## src/rtl/alu_seq_pkg.sv

```systemverilog
// alu_seq_pkg: shared opcodes and FSM state encoding for alu_seq.
// Imported by alu_seq and alu_mul_seq.
package alu_seq_pkg;

    localparam logic [2:0] OP_ADD   = 3'b000;
    localparam logic [2:0] OP_SUB   = 3'b001;
    localparam logic [2:0] OP_LOGIC = 3'b010;
    localparam logic [2:0] OP_ANY   = 3'b011;
    localparam logic [2:0] OP_ALL   = 3'b100;
    localparam logic [2:0] OP_MIX   = 3'b101;
    localparam logic [2:0] OP_MUL   = 3'b110;
    localparam logic [2:0] OP_NOP   = 3'b111;

    typedef enum logic {
        S_IDLE = 1'b0,
        S_MUL  = 1'b1
    } state_t;

endpackage

```

## src/rtl/alu_mul_seq.sv

```systemverilog
// alu_mul_seq: WIDTH-bit shift-add multiplier engine, one iteration per step.
// Ports: clock, resetn, load (latch a/b, clear product), step (iterate),
//        a, b (operands), last (final iteration this cycle),
//        prod_nxt (product after the current iteration).
module alu_mul_seq
    import alu_seq_pkg::*;
#(
    parameter int WIDTH = 4
) (
    input  logic                 clock,
    input  logic                 resetn,
    input  logic                 load,
    input  logic                 step,
    input  logic [WIDTH-1:0]     a,
    input  logic [WIDTH-1:0]     b,
    output logic                 last,
    output logic [2*WIDTH-1:0]   prod_nxt
);

    localparam int RW = 2 * WIDTH;
    localparam int CW = $clog2(WIDTH);

    logic [RW-1:0]    mcand_q, mcand_d;
    logic [WIDTH-1:0] mplr_q, mplr_d;
    logic [RW-1:0]    prod_q, prod_d;
    logic [CW-1:0]    count_q, count_d;

    always_comb begin
        prod_nxt = prod_q + (mplr_q[0] ? mcand_q : '0);
        last     = step && (count_q == CW'(WIDTH - 1));
        mcand_d  = mcand_q;
        mplr_d   = mplr_q;
        prod_d   = prod_q;
        count_d  = count_q;
        if (load) begin
            mcand_d = {{WIDTH{1'b0}}, a};
            mplr_d  = b;
            prod_d  = '0;
            count_d = '0;
        end else if (step) begin
            prod_d  = prod_nxt;
            mcand_d = mcand_q << 1;
            mplr_d  = mplr_q >> 1;
            count_d = count_q + 1'b1;
        end
    end

    always_ff @(posedge clock or negedge resetn) begin
        if (!resetn) begin
            mcand_q <= '0;
            mplr_q  <= '0;
            prod_q  <= '0;
            count_q <= '0;
        end else begin
            mcand_q <= mcand_d;
            mplr_q  <= mplr_d;
            prod_q  <= prod_d;
            count_q <= count_d;
        end
    end

endmodule

```

## src/rtl/alu_seq.sv

```systemverilog
// alu_seq: registered ALU with start/done handshake, accumulator feedback
// and optional multi-cycle multiply (macro ALU_MUL_EN).
// Ports: clock, resetn, start, op, acc_sel, a, b -> result (2*WIDTH), done,
//        busy, zero.
module alu_seq
    import alu_seq_pkg::*;
#(
    parameter int WIDTH = 4
) (
    input  logic                 clock,
    input  logic                 resetn,
    input  logic                 start,
    input  logic [2:0]           op,
    input  logic                 acc_sel,
    input  logic [WIDTH-1:0]     a,
    input  logic [WIDTH-1:0]     b,
    output logic [2*WIDTH-1:0]   result,
    output logic                 done,
    output logic                 busy,
    output logic                 zero
);

    localparam int RW = 2 * WIDTH;

    logic [RW-1:0]    result_q, result_d;
    logic             done_q, done_d;
    logic             zero_q, zero_d;
    logic [WIDTH-1:0] b_eff;
    logic [WIDTH:0]   sum;
    logic [WIDTH:0]   dif;
    logic [RW-1:0]    alu_res;

    // B is resolved from the result register as it stands before the edge
    always_comb begin
        b_eff   = acc_sel ? result_q[WIDTH-1:0] : b;
        sum     = {1'b0, a} + {1'b0, b_eff};
        // extra MSB of the difference is the unsigned borrow
        dif     = {1'b0, a} - {1'b0, b_eff};
        alu_res = '0;
        unique case (op)
            OP_ADD:   alu_res = {{(WIDTH-1){1'b0}}, sum};
            OP_SUB:   alu_res = {{(WIDTH-1){1'b0}}, dif};
            OP_LOGIC: alu_res = {a ^ b_eff, a | b_eff};
            OP_ANY: begin
                if (|{a, b_eff}) begin
                    alu_res[RW-1] = 1'b1;
                    alu_res[0]    = 1'b1;
                end
            end
            OP_ALL: begin
                if (&{a, b_eff}) alu_res[RW-2:1] = '1;
            end
            OP_MIX:   alu_res = {~a, b_eff};
            OP_MUL:   alu_res = '0;
            OP_NOP:   alu_res = '0;
        endcase
    end

`ifdef ALU_MUL_EN
    state_t        state_q, state_d;
    logic          busy_q, busy_d;
    logic          mul_load;
    logic          mul_step;
    logic          mul_last;
    logic [RW-1:0] mul_prod;

    assign mul_load = (state_q == S_IDLE) && start && (op == OP_MUL);
    assign mul_step = (state_q == S_MUL);

    alu_mul_seq #(
        .WIDTH (WIDTH)
    ) u_mul (
        .clock    (clock),
        .resetn   (resetn),
        .load     (mul_load),
        .step     (mul_step),
        .a        (a),
        .b        (b_eff),
        .last     (mul_last),
        .prod_nxt (mul_prod)
    );

    always_comb begin
        state_d  = state_q;
        busy_d   = busy_q;
        result_d = result_q;
        done_d   = 1'b0;
        zero_d   = zero_q;
        unique case (state_q)
            S_IDLE: begin
                if (start) begin
                    if (op == OP_MUL) begin
                        state_d = S_MUL;
                        busy_d  = 1'b1;
                    end else begin
                        result_d = alu_res;
                        done_d   = 1'b1;
                        zero_d   = (alu_res == '0);
                    end
                end
            end
            S_MUL: begin
                // start is ignored here; it is not queued
                if (mul_last) begin
                    state_d  = S_IDLE;
                    busy_d   = 1'b0;
                    result_d = mul_prod;
                    done_d   = 1'b1;
                    zero_d   = (mul_prod == '0);
                end
            end
        endcase
    end

    always_ff @(posedge clock or negedge resetn) begin
        if (!resetn) begin
            state_q  <= S_IDLE;
            busy_q   <= 1'b0;
            result_q <= '0;
            done_q   <= 1'b0;
            zero_q   <= 1'b1;
        end else begin
            state_q  <= state_d;
            busy_q   <= busy_d;
            result_q <= result_d;
            done_q   <= done_d;
            zero_q   <= zero_d;
        end
    end

    assign busy = busy_q;
`else
    // without the multiplier, opcode 110 is a one-cycle write of zero
    always_comb begin
        result_d = result_q;
        done_d   = 1'b0;
        zero_d   = zero_q;
        if (start) begin
            result_d = alu_res;
            done_d   = 1'b1;
            zero_d   = (alu_res == '0);
        end
    end

    always_ff @(posedge clock or negedge resetn) begin
        if (!resetn) begin
            result_q <= '0;
            done_q   <= 1'b0;
            zero_q   <= 1'b1;
        end else begin
            result_q <= result_d;
            done_q   <= done_d;
            zero_q   <= zero_d;
        end
    end

    assign busy = 1'b0;
`endif

    assign result = result_q;
    assign done   = done_q;
    assign zero   = zero_q;

endmodule

```

## config.mk

```make
export PLATFORM = ihp-sg13g2
export DESIGN_NAME = alu_seq
export DESIGN_NICKNAME = d
export VERILOG_FILES = /design/src/rtl/alu_seq_pkg.sv /design/src/rtl/alu_mul_seq.sv /design/src/rtl/alu_seq.sv
export SDC_FILE = /design/constraint.sdc
export NUM_CORES = 1
export LEC_CHECK = 0
export BUFFER_PORTS_ARGS = -buffer_cell sg13g2_buf_2
export CAP_MARGIN = 20
export CORE_AREA = 17 17 80 83
export DETAILED_ROUTE_END_ITERATION = 8
export DIE_AREA = 0 0 97 100
export PLACE_DENSITY_LB_ADDON = 0.1
export SETUP_SLACK_MARGIN = 0.15
export SLEW_MARGIN = 40
export SYNTH_ARGS = -nofsm -noshare
export SYNTH_HDL_FRONTEND = slang
export SYNTH_SLANG_ARGS = --single-unit
```

## constraint.sdc

```tcl
create_clock -name clock -period 1.86 [get_ports clock]
set_clock_uncertainty 0.15 [all_clocks]
set_input_delay 0.372 -clock clock [delete_from_list [all_inputs] [get_ports clock]]
set_output_delay 0.372 -clock clock [all_outputs]
set_load 0.03 [all_outputs]
```

==> flow_summary_export.csv, run 1 <==
group,metric,value,unit
power_and_ir_drop,vdd_drop_max,0.00171,V
placement,portBuffers,24,
synthesis,synth_fp_nets,165,
synthesis,yosys.area.top_type,"dfrbpq_1",
clock_network,numClockSinks,10,
critical_path,path_cells,"buf_4 > or3_1 > or4_1 > or3_1 > a221oi_1 > nand4_1 > nor4_2 > a22oi_1",
power_and_ir_drop,swShare,29.5,%
clock_network,cts_buffer_depth,2,
floorplanning,fp.dieH,100,µm
routing,routed_wirelength,4.57,mm
power_and_ir_drop,power_switching,190,µW
timing,hold_ws,0.151,ns
global_routing,antenna_found_initial,0,
critical_path,critPathTopFamily,"simple AND/OR/NAND/NOR gates",
floorplanning,ios,26,
finish,diodes,0,
timing,fin_crit_sh,90.4,%
clock_network,cts_tree,"built",
critical_path,cp_slowest_stage_delay,0.24,ns
power_and_ir_drop,pwr-share-clk,11.3,%
synthesis,synth_cell_types,30,
min_path,hold_class,"flip-flop to flip-flop",
placement,dpl.hpwl,3.72,mm
synthesis,synth-main-ff-cell,"dfrbpq_1",
flow_run,drv_cap,0,
floorplanning,die-area,9700,µm²
finish,drive_above_1_share,17.4,%
power_and_ir_drop,powerDensity,274,nW/µm²
timing,fanout_violations,0,
synthesis,ys_ff_latch,10,
global_routing,grt_pass1_wl,7.22,mm
clock_network,hold_buffers,0,
critical_path,cp_slowest_cell,"or4_1",
finish,fin_nets,212,
global_routing,grt_start_max_net_pins,9,
global_routing,track_usage,6.74,%
critical_path,r2r_cells,7,
synthesis,syn_inst,150,
floorplanning,n_tap_cell,0,
synthesis,yosysWarnings,1,
critical_path,path_max_fanout,7,
routing,drc,0,
timing,setup_viol,0,
power_and_ir_drop,p_leak,96.0,nW
floorplanning,num_rows,16,
global_routing,grt_pass1_vias,1197,
finish,multi_input_area,1290,µm²
power_and_ir_drop,combPwrFrac,37.3,%
synthesis,netlist_area,1920,µm²
placement,place_congestion,0.463,
clock_network,htreeDepth,1,
routing,postRouteAntennaNets,0,
routing,wl_metal2,2.39,mm
timing,fin_crit,1.68,ns
routing,drt_iter0_markers,90,
finish,syn2layout_area_growth,22.2,%
routing,firstDrtPassIters,4,
critical_path,cp.arrival,1.57,ns
timing,tightest_slew,0.227,ns
routing,wl_per_cell,23.4,µm
power_and_ir_drop,p_int,454,µW
global_routing,grt-ovfl-total,0,
routing,dr_wl_metal3,2.05,mm
finish,register_area,490,µm²
clock_network,clock_latency,0.16,ns
routing,wl_metal4,129,µm
timing,rsz0062_at_grt,"true",
clock_network,cts-root-buf,"buf_2",
critical_path,cp-start-kind,"primary input",
finish,nFillCells,234,
floorplanning,core_area,3770,µm²
timing,hold_viol,0,
floorplanning,die_width,97,µm
clock_network,numCtsBuffers,3,
power_and_ir_drop,finalPower,644,µW
synthesis,seq_area_frac_synth,25.5,%
synthesis,yosys-top-cells-area,"dfrbpq_1, a221oi_1, and2_1",
clock_network,clk_pin_slew,0.06,ns
critical_path,end_kind,"flip-flop",
synthesis,avgSynthCellArea,12.8,µm²
floorplanning,initial_core_util,50.9,%
status,outcome,"completed",
routing,avgViaCountPerCell,6.45,
synthesis,synth_top_area_share,25.5,%
critical_path,worstSetupPathType,"primary input to flip-flop",
timing,finalMaxSlewViolations,0,
timing,fmax,0.595,GHz
routing,vias,1257,
critical_path,crit_cells,8,
critical_path,path_buf_inv,1,
min_path,min_path_cells,2,
critical_path,cpMostUsedCell,"or3_1",
power_and_ir_drop,pwr-share-seq,51.4,%
timing,max_slew_margin,90.9,%
critical_path,cp.required,1.75,ns
Yosys cell counts, types with 3 or more instances:
master,count
and4_1,3
a22oi_1,7
xor2_1,3
xnor2_1,3
a221oi_1,8
o21ai_1,6
nand4_1,6
inv_1,9
nand2b_1,5
nor2_1,9
nand2_1,10
buf_1,8
and2_1,12
nor2b_1,8
dfrbpq_1,10
a21oi_1,11
nand3_1,6
a21o_1,5
mux2_1,5
or4_1,3
metal layers:
metal / GRT usage (%) / share of wire (%)
Metal5: 0 / 0
Metal4: 0 / 2.8
Metal3: 10.3 / 45
Metal2: 17.8 / 52
cell families (layout without fill, tap and decap cells):
family                    Yosys count  after routing  synth area share [%]
and+or+nand+nor                    70             70                  34.5
DFF                                10             10                  25.5
AOI/OAI and AO/OA                  37             37                  21.3
muxes                               6              6                  5.76
other                               1              1                 0.378
xor gates and xnor gates            6              6                  4.53
buffers and inverters              20             65                  8.03
metrics by stage:
stage               utilization, %  cell area (µm²)  setup WS [ns]  std cells  TNS, ns
global placement              58.8             2220        -0.0261        188  -0.0261
floorplan                        -             1950          0.134        150        0
global route                  62.2             2350         0.0880        195        0
finish                        62.2             2350          0.178        195        0
detailed placement            58.8             2220        -0.0602        188  -0.0602
CTS                           60.2             2270          0.159        193        0
cell usage in the layout, fill, tap and decap left out, types with 2 or more instances in the layout:
cell	instances
a21o_1	5
a21oi_1	11
a221oi_1	8
a22oi_1	7
and2_1	12
and4_1	3
buf_1	26
buf_2	27
buf_4	2
dfrbpq_1	10
inv_1	9
mux2_1	4
mux2_2	2
nand2_1	10
nand2b_1	5
nand3_1	6
nand4_1	6
nor2_1	9
nor2b_1	8
nor4_2	2
o21ai_1	6
or2_1	2
or3_1	2
or4_1	3
xnor2_1	3
xor2_1	3
power groups by stage:
stage | sequential [mW] | clock (mW) | combinational, mW
4_1_cts | 0.332 | 0.0752 | 0.228
6_report | 0.331 | 0.0727 | 0.240
5_1_grt | 0.334 | 0.0823 | 0.261
3_5_place_dp | 0.336 | 0 | 0.224
3_3_place_gp | 0.335 | 0 | 0.222
2_1_floorplan | 0.353 | 0 | 0.136
final cells by class:
type / count / area share [%]
clock buffers: 3 / 1.16
multi-input cells: 119 / 55.1
tie cells: 1 / 0.309
repair buffers: 53 / 20.5
inverters: 9 / 2.09
flip-flops and latches: 10 / 20.9
tightest hold or removal path, delay by kind of cell (launching register included):
family | cells | cell delay, ns
and+or+nand+nor | 2 | 0.08
DFF | 1 | 0.18
final timing paths:
kind	from	end	slack (ns)
worst max-delay path	a[1]	zero	0.18
worst min-delay path	result[4]	result[4]	0.15
worst max register to register	result[1]	zero	0.23
worst min register to register	result[4]	result[4]	0.15
max in group asynchronous	resetn	result[3]	1.04
min in group asynchronous	resetn	done	0.26
registers in the layout, indices dropped and copies added, names as in the netlist:
| register | count |
|---|---|
| result | 8 |
| zero | 1 |
| done | 1 |
repair_timing:
action,in CTS,in global routing
setup buffers,2,2
setup endpoints to repair,1,3
pin swaps,3,7
resized for setup,1,8
Note: power is estimated with default switching activity, not from simulation.
==> run 2, diff against run 1 <==
- BUFFER_PORTS_ARGS: -buffer_cell sg13g2_buf_2 -> -buffer_cell sg13g2_buf_4
- CORE_AREA: 17 17 80 83 -> 18 18 81 84
- DIE_AREA: 0 0 97 100 -> 0 0 99 102
==> flow_summary_export.csv, run 2 (synthesized netlist as in run 1, its figures left out) <==
group,metric,value,unit
global_routing,grt_pass1_wl,7.20,mm
power_and_ir_drop,p_int,474,µW
critical_path,cp_slowest_stage_delay,0.24,ns
critical_path,worstSetupPathType,"primary input to flip-flop",
clock_network,clock_latency,0.15,ns
min_path,min_path_cells,2,
floorplanning,num_rows,17,
global_routing,antenna_found_initial,0,
critical_path,path_max_fanout,8,
min_path,min-delay-start,"result[4]",
finish,final_cell_mix,"buf_4, buf_1, and2_1",
clock_network,cts_tree,"built",
placement,dpl.hpwl,3.70,mm
clock_network,cts-root-buf,"buf_2",
routing,routed_wirelength,4.47,mm
timing,fin_crit_sh,90.1,%
flow_run,drv_cap,0,
floorplanning,ios,26,
critical_path,cp_slowest_cell,"or4_1",
power_and_ir_drop,pwr-share-clk,10.9,%
floorplanning,die-area,10100,µm²
global_routing,grt-ovfl-total,0,
timing,fmax,0.597,GHz
global_routing,grt_start_max_net_pins,9,
finish,drive_above_1_share,19.5,%
timing,worst_slack,0.185,ns
routing,drt_iter0_markers,90,
global_routing,track_usage,6.26,%
power_and_ir_drop,vdd_drop_max,0.000949,V
clock_network,hold_buffers,0,
finish,final_cells,190,
global_routing,grt_pass1_vias,1188,
floorplanning,fp.dieH,102,µm
finish,fin_nets,207,
finish,syn2layout_area_growth,26.6,%
timing,hold_ws,0.165,ns
critical_path,end_kind,"flip-flop",
power_and_ir_drop,power_switching,188,µW
critical_path,cp.required,1.75,ns
power_and_ir_drop,p_leak,112,nW
routing,wl_per_cell,23.5,µm
min_path,hold_end,"result[4]",
timing,max_slew_margin,89.7,%
routing,avgViaCountPerCell,6.48,
placement,placed_cells,183,
global_routing,grt_use_metal2,16.2,%
global_routing,grt_util_metal4,0.0940,%
finish,mostFrequentLayoutCell,"buf_4",
power_and_ir_drop,combPwrFrac,38.9,%
critical_path,r2r_cells,8,
timing,fanout_violations,0,
clock_network,clk_pin_slew,0.05,ns
routing,firstDrtPassIters,4,
clock_network,cts_buffer_depth,2,
timing,rsz0062_at_grt,"true",
placement,place_congestion,0.512,
placement,portBuffers,24,
routing,postRouteAntennaNets,0,
critical_path,r2r-end,"zero",
clock_network,numCtsBuffers,3,
timing,fin_crit,1.68,ns
floorplanning,die_width,99,µm
power_and_ir_drop,swShare,28.4,%
finish,largest_register_ffs,8,
routing,vias,1232,
power_and_ir_drop,pwr-share-seq,50.1,%
critical_path,cp-start-kind,"primary input",
critical_path,cpMostUsedCell,"or3_1",
floorplanning,n_tap_cell,0,
global_routing,top_usage_layer,"Metal2",
timing,tightest_slew,0.257,ns
global_routing,globalRoutemetal3Util,9.40,%
power_and_ir_drop,powerDensity,272,nW/µm²
timing,finalMaxSlewViolations,0,
finish,diodes,0,
power_and_ir_drop,finalPower,662,µW
min_path,hold_class,"flip-flop to flip-flop",
critical_path,r2r-start,"result[1]",
finish,nFillCells,240,
floorplanning,core_area,4010,µm²
placement,pre_cts_slack,-0.0485,ns
routing,drc,0,
critical_path,cp.arrival,1.56,ns
status,outcome,"completed",
clock_network,htreeDepth,1,
timing,hold_viol,0,
floorplanning,initial_core_util,47.9,%
critical_path,regToRegSetupSlack,0.25,ns
critical_path,path_cells,"buf_4 > or3_1 > or4_1 > or3_1 > a221oi_1 > buf_2 > nand4_1 > nor4_1 > a22oi_1",
timing,setup_viol,0,
clock_network,numClockSinks,10,
==> run 2: worst max-delay path, delay by kind of cell <==
family | cells | cell delay, ns
buf+inv | 2 | 0.20
simple gates | 5 | 0.77
compound gates | 2 | 0.21
==> run 2: how the worst max path moves through the flow <==
| stage | startpoint | to | slack (ns) | depth (start not counted) |
|---|---|---|---|---|
| final | a[1] | zero | 0.18 | 9 |
| after global routing | a[1] | zero | 0.15 | 9 |
| after global placement | acc_sel | zero | -0.05 | 8 |
| after detailed placement | acc_sel | zero | -0.05 | 8 |
| after floorplan | acc_sel | zero | 0.13 | 8 |
| after CTS | acc_sel | zero | 0.16 | 8 |
==> run 2: what timing repair did <==
item                       in CTS  in global routing
pin swaps                       2                  7
resized for setup               0                  7
setup endpoints to repair       1                  3
setup buffers                   3                  1
==> run 2: power by group through the flow <==
stage                     combinational (mW)  sequential, mW  clock (mW)
after global placement                 0.242           0.335           0
after floorplan                        0.136           0.353           0
after global routing                   0.278           0.335      0.0816
final                                  0.258           0.332      0.0725
after CTS                              0.248           0.332      0.0729
after detailed placement               0.245           0.336           0
==> run 2: final cells by class <==
class / count / area (µm²) / area share (%)
tie: 1 / 7.26 / 0.298
clock buffer: 3 / 27.2 / 1.12
multi-input combinational: 119 / 1280 / 52.6
inverter: 9 / 49.0 / 2.01
sequential: 10 / 490 / 20.1
timing repair buffer: 48 / 579 / 23.8
==> run 2: metal layers <==
metal	wire length [µm]	vias up
Metal1	-	625
Metal5	0	-
Metal2	2310	555
Metal4	254	0
Metal3	1900	52
==> run 2: stage by stage <==
| stage | TNS [ns] | utilization, % | cell area, µm² |
|---|---|---|---|
| floorplan | 0 | - | 1950 |
| global placement | -0.0505 | 58.1 | 2330 |
| detailed placement | -0.0485 | 58.1 | 2330 |
| CTS | 0 | 59.3 | 2380 |
| global route | 0 | 60.7 | 2430 |
| finish | 0 | 60.7 | 2430 |
==> run 3, diff against run 2 <==
- CELL_PAD_IN_SITES_DETAIL_PLACEMENT: default -> 0
- CELL_PAD_IN_SITES_GLOBAL_PLACEMENT: default -> 1
- CORE_AREA: 18 18 81 84 -> default
- CORE_UTILIZATION: default -> 42
- DIE_AREA: 0 0 99 102 -> default
==> flow_summary_export.csv, run 3 (synthesized netlist as in run 1, its figures left out) <==
group,metric,value,unit
critical_path,end_kind,"flip-flop",
global_routing,track_usage,6.41,%
clock_network,cts_tree,"built",
clock_network,cts-root-buf,"buf_2",
power_and_ir_drop,pwr-share-seq,49.8,%
routing,wl_per_cell,23.4,µm
global_routing,grt-ovfl-total,0,
clock_network,clk_pin_slew,0.06,ns
status,outcome,"completed",
floorplanning,die-area,10500,µm²
finish,final_cell_mix,"buf_1, buf_4, and2_1",
timing,max_slew_margin,90.4,%
timing,worst_slack,0.177,ns
floorplanning,core_area,4320,µm²
critical_path,r2r_cells,9,
clock_network,numClockSinks,10,
routing,avgViaCountPerCell,6.25,
power_and_ir_drop,swShare,28.9,%
global_routing,antenna_found_initial,0,
floorplanning,die_width,103,µm
placement,dpl.hpwl,3.97,mm
finish,final_core_util,57.4,%
critical_path,cp-start-kind,"primary input",
power_and_ir_drop,powerDensity,268,nW/µm²
clock_network,clock_latency,0.15,ns
routing,postRouteAntennaNets,0,
finish,syn2layout_area_growth,29.0,%
min_path,min_path_cells,2,
placement,portBuffers,24,
timing,fin_crit,1.68,ns
finish,design_area,2480,µm²
timing,hold_ws,0.154,ns
power_and_ir_drop,p_leak,125,nW
routing,drc,0,
routing,firstDrtPassIters,4,
flow_run,drv_cap,0,
critical_path,regToRegSetupSlack,0.28,ns
routing,routed_wirelength,4.71,mm
clock_network,htreeDepth,1,
floorplanning,fp.dieH,103,µm
timing,finalSetupTns,0,ns
timing,hold_viol,0,
power_and_ir_drop,combPwrFrac,39.2,%
timing,fmax,0.594,GHz
finish,diodes,0,
floorplanning,ios,26,
placement,place_congestion,0.471,
placement,dpl_cell_area,2400,µm²
routing,vias,1257,
critical_path,cp.required,1.75,ns
floorplanning,n_tap_cell,0,
finish,fin_nets,218,
critical_path,path_max_fanout,8,
power_and_ir_drop,p_int,473,µW
clock_network,cts_buffer_depth,2,
timing,fin_crit_sh,90.5,%
placement,placed_cells,195,
power_and_ir_drop,vdd_drop_max,0.00216,V
min_path,min-delay-start,"result[7]",
global_routing,grt_pass1_wl,7.71,mm
min_path,hold_class,"flip-flop to flip-flop",
critical_path,r2r-start,"result[1]",
timing,setup_viol,0,
power_and_ir_drop,pwr-share-clk,11.0,%
timing,fanout_violations,0,
critical_path,r2r-end,"zero",
placement,pre_cts_slack,0.00920,ns
global_routing,grt_start_max_net_pins,9,
timing,finalMaxSlewViolations,0,
power_and_ir_drop,finalPower,665,µW
power_and_ir_drop,power_switching,192,µW
finish,mostFrequentLayoutCell,"buf_1",
critical_path,worstSetupPathType,"primary input to flip-flop",
clock_network,numCtsBuffers,3,
finish,drive_above_1_share,18.4,%
floorplanning,initial_core_util,44.5,%
finish,final_cells,201,
floorplanning,num_rows,17,
finish,largest_register_ffs,8,
timing,tightest_slew,0.241,ns
critical_path,cp.arrival,1.57,ns
timing,rsz0062_at_grt,"true",
global_routing,grt_pass1_vias,1249,
min_path,hold_end,"result[7]",
routing,drt_iter0_markers,103,
[run 3: cell types whose count changed in the layout (fill, tap and decap cells not counted), sizes merged]
cell | previous run | this run
buf | 51 | 62
[run 3: layout make-up]
class,instances,area [µm²]
repair buffers,59,610
fillers,270,1840
multi-input cells,119,1300
flip-flops and latches,10,490
tie cells,1,7.26
inverters,9,49.0
clock buffers,3,27.2
[run 3: per-layer routing]
metal	up-vias	track usage (%)	wire length [µm]	part of all wire [%]
Metal1	645	-	-	-
Metal2	565	17.4	2430	52
Metal3	47	9.38	2030	43
Metal4	0	0	253	5.4
Metal5	-	0	0	0
[run 3: worst max-delay path, cell delays in order]
cell and delay [ns]:
buf_4 0.09, mux2_2 0.21, buf_1 0.10, xnor2_1 0.11
a22oi_1 0.14, and4_1 0.19, nand4_1 0.15, nor4_2 0.12
a22oi_1 0.08
[run 3: how the worst max path moves through the flow]
stage | startpoint | end | depth (start not counted)
6_report | acc_sel | zero | 9
4_1_cts | acc_sel | zero | 8
3_5_place_dp | acc_sel | zero | 8
3_3_place_gp | acc_sel | zero | 8
5_1_grt | acc_sel | zero | 8
2_1_floorplan | acc_sel | zero | 8
[run 3: what timing repair did]
action / 4_1_cts / 5_1_grt
setup buffers: 0 / 3
hold buffers: 0 / 0
resized for setup: 0 / 5
setup endpoints to repair: 0 / 2
[run 3: power groups by stage]
stage / Sequential, mW / Combinational (mW) / Clock (mW)
2_1_floorplan: 0.353 / 0.136 / 0
4_1_cts: 0.332 / 0.252 / 0.0769
3_5_place_dp: 0.336 / 0.251 / 0
3_3_place_gp: 0.335 / 0.248 / 0
5_1_grt: 0.333 / 0.285 / 0.0862
6_report: 0.331 / 0.260 / 0.0733
